--- src/rtl/pipe_pkg.sv ---
// +----------------------------------------------------------------------------+
// | pipe_pkg : shared constants and state encoding for the pipeline controls   |
// | Rev 1.0  : initial release                                                 |
// +----------------------------------------------------------------------------+
`default_nettype none

package pipe_pkg;

  localparam int REG_ADDR_W = 4;

  // Register 0 is hardwired to zero, so it never carries a real dependency.
  localparam logic [REG_ADDR_W-1:0] c_ZERO_REG = '0;

  typedef enum logic [0:0] {
    ST_RUN      = 1'b0,
    ST_MEM_WAIT = 1'b1
  } ctrl_state_e;

endpackage

`default_nettype wire

--- src/rtl/sat_counter.sv ---
// +----------------------------------------------------------------------------+
// | sat_counter : increment-only counter that holds at all-ones                |
// | Rev 1.0     : initial release                                              |
// +----------------------------------------------------------------------------+
`default_nettype none

module sat_counter #(
  parameter int CNT_W = 16
) (
  input  logic             clk,
  input  logic             reset,
  input  logic             inc,
  output logic [CNT_W-1:0] count
);

  localparam logic [CNT_W-1:0] c_MAX = '1;
  localparam logic [CNT_W-1:0] c_ONE = CNT_W'(1);

  logic [CNT_W-1:0] r_count;

  always_ff @(posedge clk or posedge reset) begin
    if (reset) begin
      r_count <= '0;
    end else if (inc && (r_count != c_MAX)) begin
      r_count <= r_count + c_ONE;
    end
  end

  assign count = r_count;

endmodule

`default_nettype wire

--- src/rtl/pipeline_hazard_ctrl.sv ---
// +----------------------------------------------------------------------------+
// | pipeline_hazard_ctrl : stall/flush sequencer for the 5-stage pipeline      |
// | Rev 1.0              : initial release                                     |
// +----------------------------------------------------------------------------+
`default_nettype none

module pipeline_hazard_ctrl
  import pipe_pkg::*;
#(
  parameter int CNT_W       = 16,
  parameter int MEM_TIMEOUT = 64
) (
  input  logic                  clk,
  input  logic                  reset,
  input  logic [REG_ADDR_W-1:0] if_id_rn,
  input  logic [REG_ADDR_W-1:0] if_id_rm,
  input  logic                  if_id_rn_vld,
  input  logic                  if_id_rm_vld,
  input  logic [REG_ADDR_W-1:0] id_ex_rd,
  input  logic                  id_ex_mem_read,
  input  logic                  ex_mem_mem_rd,
  input  logic                  ex_mem_mem_wr,
  input  logic                  ex_mem_br_taken,
  input  logic                  dmem_ack,
  output logic                  dmem_req,
  output logic                  pc_en,
  output logic                  pc_sel_branch,
  output logic                  if_id_en,
  output logic                  if_id_flush,
  output logic                  id_ex_en,
  output logic                  id_ex_flush,
  output logic                  ex_mem_en,
  output logic                  ex_mem_flush,
  output logic                  mem_wb_flush,
  output logic [CNT_W-1:0]      stall_cnt,
  output logic [CNT_W-1:0]      flush_cnt,
  output logic                  mem_timeout,
  output logic                  ctrl_state
);

  localparam int                 c_TMR_W    = $clog2(MEM_TIMEOUT + 1);
  localparam logic [c_TMR_W-1:0] c_TMO_MAX  = c_TMR_W'(MEM_TIMEOUT);
  localparam logic [c_TMR_W-1:0] c_TMO_LAST = c_TMR_W'(MEM_TIMEOUT - 1);
  localparam logic [c_TMR_W-1:0] c_TMR_ONE  = c_TMR_W'(1);

  ctrl_state_e        r_state;
  ctrl_state_e        w_state_nxt;
  logic [c_TMR_W-1:0] r_timer;
  logic               r_mem_timeout;

  logic w_mem_op;
  logic w_mem_stall;
  logic w_load_use;
  logic w_redirect;
  logic w_lu_stall;

  assign w_mem_op = ex_mem_mem_rd | ex_mem_mem_wr;

  assign w_load_use = id_ex_mem_read && (id_ex_rd != c_ZERO_REG) &&
                      ((if_id_rn_vld && (if_id_rn == id_ex_rd)) ||
                       (if_id_rm_vld && (if_id_rm == id_ex_rd)));

  always_ff @(posedge clk or posedge reset) begin
    if (reset) begin
      r_state <= ST_RUN;
    end else begin
      r_state <= w_state_nxt;
    end
  end

  // Branch and load-use are resolved on any cycle the memory is not stalling,
  // including the ack cycle, so an illegal mem+branch slot redirects on ack.
  always_comb begin
    w_state_nxt   = r_state;
    w_mem_stall   = 1'b0;
    w_redirect    = 1'b0;
    w_lu_stall    = 1'b0;
    pc_en         = 1'b1;
    if_id_en      = 1'b1;
    id_ex_en      = 1'b1;
    ex_mem_en     = 1'b1;
    pc_sel_branch = 1'b0;
    if_id_flush   = 1'b0;
    id_ex_flush   = 1'b0;
    ex_mem_flush  = 1'b0;
    mem_wb_flush  = 1'b0;

    case (r_state)
      ST_RUN: begin
        if (w_mem_op && !dmem_ack) begin
          w_mem_stall = 1'b1;
          w_state_nxt = ST_MEM_WAIT;
        end
      end
      ST_MEM_WAIT: begin
        if (dmem_ack) begin
          w_state_nxt = ST_RUN;
        end else begin
          w_mem_stall = 1'b1;
        end
      end
      default: w_state_nxt = ST_RUN;
    endcase

    if (w_mem_stall) begin
      pc_en        = 1'b0;
      if_id_en     = 1'b0;
      id_ex_en     = 1'b0;
      ex_mem_en    = 1'b0;
      mem_wb_flush = 1'b1;
    end else if (ex_mem_br_taken) begin
      w_redirect    = 1'b1;
      pc_sel_branch = 1'b1;
      if_id_flush   = 1'b1;
      id_ex_flush   = 1'b1;
      ex_mem_flush  = 1'b1;
    end else if (w_load_use) begin
      w_lu_stall  = 1'b1;
      pc_en       = 1'b0;
      if_id_en    = 1'b0;
      id_ex_flush = 1'b1;
    end
  end

  // The timer saturates at MEM_TIMEOUT; the flag only reports, it never
  // forces the wait to end.
  always_ff @(posedge clk or posedge reset) begin
    if (reset) begin
      r_timer       <= '0;
      r_mem_timeout <= 1'b0;
    end else if ((r_state == ST_MEM_WAIT) && !dmem_ack) begin
      if (r_timer != c_TMO_MAX) begin
        r_timer <= r_timer + c_TMR_ONE;
      end
      if (r_timer >= c_TMO_LAST) begin
        r_mem_timeout <= 1'b1;
      end
    end else if (w_state_nxt == ST_RUN) begin
      r_timer <= '0;
    end
  end

  sat_counter #(
    .CNT_W (CNT_W)
  ) u_stall_cnt (
    .clk   (clk),
    .reset (reset),
    .inc   (w_mem_stall | w_lu_stall),
    .count (stall_cnt)
  );

  sat_counter #(
    .CNT_W (CNT_W)
  ) u_flush_cnt (
    .clk   (clk),
    .reset (reset),
    .inc   (w_redirect),
    .count (flush_cnt)
  );

  // Gating with reset makes the request drop the moment reset is applied.
  assign dmem_req    = w_mem_op & ~reset;
  assign mem_timeout = r_mem_timeout;
  assign ctrl_state  = r_state;

endmodule

`default_nettype wire

--- config.mk ---
export PLATFORM = ihp-sg13g2
export DESIGN_NAME = pipeline_hazard_ctrl
export DESIGN_NICKNAME = d
export VERILOG_FILES = /design/src/rtl/pipe_pkg.sv /design/src/rtl/sat_counter.sv /design/src/rtl/pipeline_hazard_ctrl.sv
export SDC_FILE = /design/constraint.sdc
export NUM_CORES = 1
export LEC_CHECK = 0
export ABC_AREA = 1
export BUFFER_PORTS_ARGS = -buffer_cell sg13g2_buf_2
export CORE_ASPECT_RATIO = 0.9
export CORE_MARGIN = 20
export CORE_UTILIZATION = 54
export CTS_CLUSTER_DIAMETER = 40
export CTS_CLUSTER_SIZE = 4
export DETAILED_ROUTE_END_ITERATION = 6
export PLACE_DENSITY_LB_ADDON = 0.25
export REMOVE_ABC_BUFFERS = 1
export SLEW_MARGIN = 30
export SYNTH_ARGS = -nofsm -noshare
export SYNTH_HDL_FRONTEND = slang
export SYNTH_SLANG_ARGS = --single-unit
--- constraint.sdc ---
create_clock -name clk -period 2.2 [get_ports clk]
set_input_delay 0.44 -clock clk [delete_from_list [all_inputs] [get_ports clk]]
set_output_delay 0.44 -clock clk [all_outputs]
set_load 0.03 [all_outputs]
==> results.json, run 1 <==
{
  "worst_pin_slew_ps": 243.4,
  "start_util_pct": 58.36,
  "avgSynthCellArea_um2": 14.93,
  "drc": 0,
  "whs_ps": 282.2,
  "p_int_mw": 1.439,
  "post-place-ws_ps": 83.46,
  "final_nets": 400,
  "routed_wl_um": 8523,
  "grt_use_total_pct": 7.257,
  "clock-sinks": 41,
  "antenna_found_initial": 0,
  "synth-xor-area-share_pct": 7.660,
  "multi_input_area_um2": 2029,
  "seq_area_frac_synth_pct": 46.09,
  "ff2ff_path_depth": 15,
  "core_area_um2": 7468,
  "holdCritPathClass": "reg -> reg",
  "grt_pass1_wl_um": 13750,
  "finalPower_mw": 1.931,
  "crit_path_max_fanout": 8,
  "cp.depth": 15,
  "post-route-worst-setup-slack_ps": 241.0,
  "p_per_area_nw_per_um2": 375.4,
  "end_kind": "flip-flop",
  "cpPeakStageDelay_ps": 240,
  "hold_buffers": 0,
  "clock_tree.root_cell": "buf_4",
  "fin_worst_skew_ps": 3.746,
  "seqCellArea_um2": 2009,
  "cp-start-kind": "flip-flop",
  "final_area_um2": 5144,
  "drtAntennaViolNets": 0,
  "rsz0062_at_grt": "false",
  "placed_area_um2": 4952,
  "grt_pass1_vias": 2188,
  "vdd_ir_drop_max_mv": 3.084,
  "vias": 2122,
  "synth_cells": 292,
  "max-cap-violations": 0,
  "cts_inserted_buffers": 9,
  "diodes": 0,
  "finalNonFillerCells": 384,
  "wl_per_cell_um": 22.20,
  "die_w_um": 134.7,
  "dp.cells": 365,
  "cp_cell_sequence": "nand2_2, nor2b_1, nand2_2, nor2b_2, nand3_1, nor2b_1, nand2_2, nor2b_2, nand2_2, nor3_2, nand3_1, buf_1, buf_1, nand3_1, nand2_2",
  "cpMostUsedCell": "nand2_2",
  "period_share_pct": 89.04,
  "cts_htree_levels": 3,
  "synthDistinctLibCells": 27,
  "crit_arrival_ps": 2070,
  "ys_ff_latch": 41,
  "die_area_um2": 16870,
  "p_comb_share_pct": 21.2,
  "synth-simple-area-share_pct": 32.97,
  "first_iter_violations": 112,
  "ctsResizeCount": 0,
  "cp_slowest_cell": "dfrbpq_1",
  "swShare_pct": 25.48,
  "die_y_um": 125.2,
  "cp_num_buf_inv": 2,
  "cp.required_ps": 2310,
  "drv_fanout": 0,
  "drv_slew": 0,
  "cts_tree": "done",
  "yosysWarnings": 1,
  "io_pins": 65,
  "finalSetupViolCount": 0,
  "n_fill_cell": 398,
  "synth_compound_area_share_pct": 5.910,
  "syn_area_um2": 4358,
  "slew_headroom_pct": 90.29,
  "power_leakage_nw": 168.4,
  "postCtsSetupRepairBufs": 0,
  "gp_congestion": 0.5987,
  "seqPwrFrac_pct": 61.5,
  "rows": 21,
  "avgViaCountPerCell": 5.526,
  "status": "complete, no violations",
  "dr.pass1.iters": 4,
  "clockBufferDepth": 2,
  "grt_overflow_total": 0,
  "synth_comb_area_leader": "simple AND/OR/NAND/NOR gates",
  "fin_util_pct": 68.88,
  "grt_max_degree": 9,
  "layout-drive-gt1-share_pct": 29.17,
  "syn2layout_area_growth_pct": 18.03,
  "whs_path_depth": 1,
  "finalHoldViolations": 0,
  "mostFrequentLayoutCells": "67 x buf_2, 50 x nand3_1, 41 x inv_1, 41 x dfrbpq_1, 33 x nand2_1",
  "clock.fmax_mhz": 510.5,
  "clk_latency_ps": 220,
  "port_buffers": 64,
  "critPathTopFamily": "simple AND/OR/NAND/NOR gates",
  "crit_type": "reg -> reg",
  "path_clk_slew_ps": 40,
  "synthMuxAreaShare_pct": 0,
  "p_sw_uw": 492.1,
  "synthFlopType": "dfrbpq_1",
  "clockPowerShare_pct": 17.3,
  "place_hpwl_um": 6874,
  "setup_tns_ps": 0,
  "period_minus_slack_ps": 1959,
  "final_common_cell": "buf_2",
  "well_tap_count": 0
}
==> cell families (layout without fill, tap and decap cells) <==
logic type,Yosys count,after routing
simple gates,156,156
xor+xnor,23,23
buf+inv,45,137
flops,41,41
compound gates,27,27
==> Yosys cell counts, types with 2 or more instances <==
master    instances  area share [%]
nand2_2          28             7.0
dfrbpq_1         41              46
nor4_1            2            0.50
buf_8             2             1.1
nand2b_1          3            0.62
buf_1             5            0.83
nor2b_1           9             1.9
xor2_1            9             3.0
a21oi_1           8             1.7
nand3_1          50              10
buf_4             3             1.0
xnor2_1          14             4.7
nand2_1          33             5.5
nor2_1           15             2.5
inv_1            34             4.2
a22oi_1           2            0.50
nand4_1           5             1.2
o21ai_1          15             3.1
nor3_2            4             1.5
nor3_1            2            0.42
nor2b_2           2            0.58
==> flip-flops by register name, indices dropped and copies added, names as in the netlist <==
| signal | flops |
|---|---|
| u_flush_cnt.count | 16 |
| u_stall_cnt.count | 16 |
| r_timer | 7 |
| ctrl_state | 1 |
| mem_timeout | 1 |
==> path summary, 6_finish.rpt <==
path | startpoint | to | slack (ps)
worst max-delay path | u_flush_cnt.count[0] | u_flush_cnt.count[12] | 240
worst min-delay path | mem_timeout | mem_timeout | 280
worst max register to register | u_flush_cnt.count[0] | u_flush_cnt.count[12] | 240
worst min register to register | mem_timeout | mem_timeout | 280
max in group asynchronous | reset | r_timer[2] | 1190
min in group asynchronous | reset | r_timer[3] | 490
==> final cells by class <==
type,count,area share [%]
Clock inverter,7,0.7407
Timing Repair Buffer,87,14.64
Sequential cell,41,39.05
Clock buffer,9,2.540
Inverter,34,3.598
Multi-Input combinational cell,206,39.44
==> power groups by stage <==
stage               clock network [mW]  logic [mW]  registers, mW
CTS                              0.346       0.417           1.19
floorplan                            0       0.194           1.26
finish                           0.334       0.410           1.19
global placement                     0       0.406           1.20
global route                     0.376       0.451           1.20
detailed placement                   0       0.414           1.20
==> routing by layer <==
layer / GRT usage, % / vias up / routed length, um
Metal3: 12.25 / 34 / 4119
Metal1: - / 1161 / -
Metal5: 0 / - / 0
Metal4: 0 / 0 / 150
Metal2: 17.31 / 927 / 4253
(Power assumes the default switching activity.)
==> run 2, diff against run 1 <==
--- a/config.mk
+++ b/config.mk
@@ -5,16 +5,14 @@
 export SDC_FILE = /design/constraint.sdc
 export NUM_CORES = 1
 export LEC_CHECK = 0
-export ABC_AREA = 1
 export BUFFER_PORTS_ARGS = -buffer_cell sg13g2_buf_2
 export CORE_ASPECT_RATIO = 0.9
 export CORE_MARGIN = 20
-export CORE_UTILIZATION = 54
+export CORE_UTILIZATION = 53
 export CTS_CLUSTER_DIAMETER = 40
 export CTS_CLUSTER_SIZE = 4
 export DETAILED_ROUTE_END_ITERATION = 6
 export PLACE_DENSITY_LB_ADDON = 0.25
-export REMOVE_ABC_BUFFERS = 1
 export SLEW_MARGIN = 30
 export SYNTH_ARGS = -nofsm -noshare
 export SYNTH_HDL_FRONTEND = slang
==> run 2 against run 1 <==
Net effect: clock power fell by 1%; total power fell by 2.1%; design area fell by 9.6%; largest power group unchanged; sequential share of layout area rose by 4.2 points; cell count fell by 20%; setup slack improved by 190 ps; sequential power barely moved; clock skew rose by 2.5 ps; largest cell class is now sequential cells; core utilization fell by 0.74 points; combinational power fell by 18%; routed wire length fell by 13%; first-iteration DRC count fell by 29%; highest routed layer unchanged.
==> results.json, run 2 <==
{
  "period_minus_slack_ps": 1769,
  "drv_fanout": 0,
  "clockBufferDepth": 2,
  "vias": 1817,
  "final_area_um2": 4648,
  "core_area_um2": 6822,
  "grt_use_total_pct": 6.717,
  "avgSynthCellArea_um2": 17.37,
  "place_hpwl_um": 5892,
  "drtAntennaViolNets": 0,
  "setup_tns_ps": 0,
  "grt_max_degree": 9,
  "ys_ff_latch": 41,
  "power_leakage_nw": 159.2,
  "avgViaCountPerCell": 5.919,
  "synthMostInstantiatedCell": "dfrbpq_1",
  "worst_pin_slew_ps": 387.4,
  "slew_headroom_pct": 84.55,
  "clockPowerShare_pct": 17.4,
  "swShare_pct": 23.89,
  "diodes": 0,
  "clock-sinks": 41,
  "r2r_slack_ps": 660,
  "cp_slowest_cell": "nor4_1",
  "holdCritPathClass": "reg -> reg",
  "cpPeakStageDelay_ps": 200,
  "cp.required_ps": 1760,
  "gp_congestion": 0.5444,
  "wl_per_cell_um": 24.14,
  "yosysWarnings": 1,
  "synth_area_leaders": "dfrbpq_1 51%, xnor2_1 5.5%, nand2b_1 3.9%",
  "synth-xor-area-share_pct": 8.877,
  "syn2layout_area_growth_pct": 18.45,
  "die_y_um": 121.6,
  "ctsResizeCount": 0,
  "layout-drive-gt1-share_pct": 27.69,
  "cts_inserted_buffers": 9,
  "die_area_um2": 15900,
  "clock_tree.root_cell": "buf_4",
  "yosys.area.top_type": "dfrbpq_1",
  "whs_path_depth": 2,
  "io_pins": 65,
  "die_w_um": 130.7,
  "p_per_area_nw_per_um2": 406.7,
  "p_comb_share_pct": 17.8,
  "seqPwrFrac_pct": 64.8,
  "hold_buffers": 0,
  "seq_area_frac_synth_pct": 51.18,
  "postCtsSetupRepairBufs": 0,
  "grt_overflow_total": 0,
  "period_share_pct": 80.40,
  "cp_num_buf_inv": 2,
  "final_nets": 323,
  "finalHoldViolations": 0,
  "critPathTopFamily": "simple AND/OR/NAND/NOR gates",
  "crit_type": "in -> out",
  "grt_pass1_wl_um": 11610,
  "fin_worst_skew_ps": 6.216,
  "well_tap_count": 0,
  "cts_htree_levels": 3,
  "dp.cells": 291,
  "status": "complete, no violations",
  "mostFrequentLayoutCells": "65 x buf_2, 41 x dfrbpq_1, 22 x inv_1",
  "clk_latency_ps": 230,
  "drc": 0,
  "vdd_ir_drop_max_mv": 3.334,
  "path_clk_slew_ps": 40,
  "timing.rr.start": "u_stall_cnt.count[0]",
  "startpoint": "id_ex_rd[0]",
  "port_buffers": 64,
  "cp-start-kind": "primary input",
  "ys_top_cells_by_count": "41 x dfrbpq_1, 19 x nor2_1, 17 x nand2b_1",
  "first_iter_violations": 80,
  "clock.fmax_mhz": 565.4,
  "max-cap-violations": 0,
  "hold_path_startpoint": "mem_timeout",
  "p_sw_uw": 451.7,
  "ff2ff_path_depth": 5,
  "start_util_pct": 57.53,
  "placed_area_um2": 4480,
  "crit_arrival_ps": 1330,
  "fin_util_pct": 68.14,
  "synthFlopType": "dfrbpq_1",
  "routed_wl_um": 7410,
  "synth_comb_area_leader": "simple AND/OR/NAND/NOR gates",
  "crit_path_max_fanout": 3,
  "finalSetupViolCount": 0,
  "rows": 20,
  "grt_pass1_vias": 1826,
  "cp_cell_sequence": "buf_2, xor2_1, nor4_1, and4_1, or2_1, nor2_1, nor2_1, buf_2",
  "synthMuxAreaShare_pct": 1.849,
  "drv_slew": 0,
  "synth-simple-area-share_pct": 25.61,
  "finalNonFillerCells": 307,
  "syn_area_um2": 3925,
  "end_kind": "output port",
  "antenna_found_initial": 0,
  "synth_cells": 226,
  "synth_nets": 247,
  "r2r_end": "u_stall_cnt.count[6]",
  "min_to": "mem_timeout",
  "synth_compound_area_share_pct": 8.043,
  "rsz0062_at_grt": "false",
  "final_common_cell": "buf_2",
  "yosysTopAreaCellShare_pct": 51.18,
  "p_int_mw": 1.439,
  "synthDistinctLibCells": 34,
  "dr.pass1.iters": 4,
  "cts_tree": "done"
}
[run 2: area by class of cell]
class | count | area (um^2)
inverters | 15 | 81.65
clock buffers | 9 | 130.6
clock inverters | 7 | 38.10
repair buffers | 73 | 647.7
fillers | 351 | 2174
multi-input cells | 162 | 1742
flip-flops and latches | 41 | 2009
[run 2: worst register-to-register path, stage by stage (launching register included)]
cell and delay [ps]:
dfrbpq_1 230, nand3_1 230, nor4_2 210, nand4_1 390, and2_1 200, a221oi_1 140
[run 2: metal layers]
layer	wire (um)	share of wire [%]	GRT usage [%]
Metal2	4299	58	18.66
Metal3	2994	40	9.625
Metal4	117	1.6	0
Metal5	0	0	0
[run 2: logic make-up after synthesis]
group,count (synthesis)
buffers and inverters,23
AND/OR/NAND/NOR,103
multiplexers,4
AO/OA/AOI/OAI,31
XOR/XNOR,24
flip-flops,41
[run 2: power groups by stage]
stage | registers, mW | clock network, mW | logic, mW
after global placement | 1.24 | 0 | 0.339
after global routing | 1.24 | 0.372 | 0.362
after floorplan | 1.32 | 0 | 0.123
final | 1.22 | 0.329 | 0.337
after detailed placement | 1.24 | 0 | 0.343
after CTS | 1.23 | 0.341 | 0.344
[run 2: worst max-delay path by stage]
| stage | end | cells past startpoint |
|---|---|---|
| 2_1_floorplan | pc_en | 7 |
| 3_3_place_gp | id_ex_flush | 8 |
| 3_5_place_dp | u_stall_cnt.count[2] | 9 |
| 4_1_cts | id_ex_flush | 8 |
| 5_1_grt | if_id_en | 7 |
| 6_report | id_ex_flush | 8 |
[run 2: metrics by stage]
step | hold slack [ps] | total power, mW | setup slack [ps]
3_5_place_dp | 287.2 | 1.583 | 416.6
4_1_cts | 299.2 | 1.913 | 449.7
3_3_place_gp | 273.6 | 1.575 | 475.2
5_1_grt | 317.7 | 1.973 | 363.8
6_report | 289.6 | 1.891 | 431.2
2_1_floorplan | 281.2 | 1.441 | 398.2
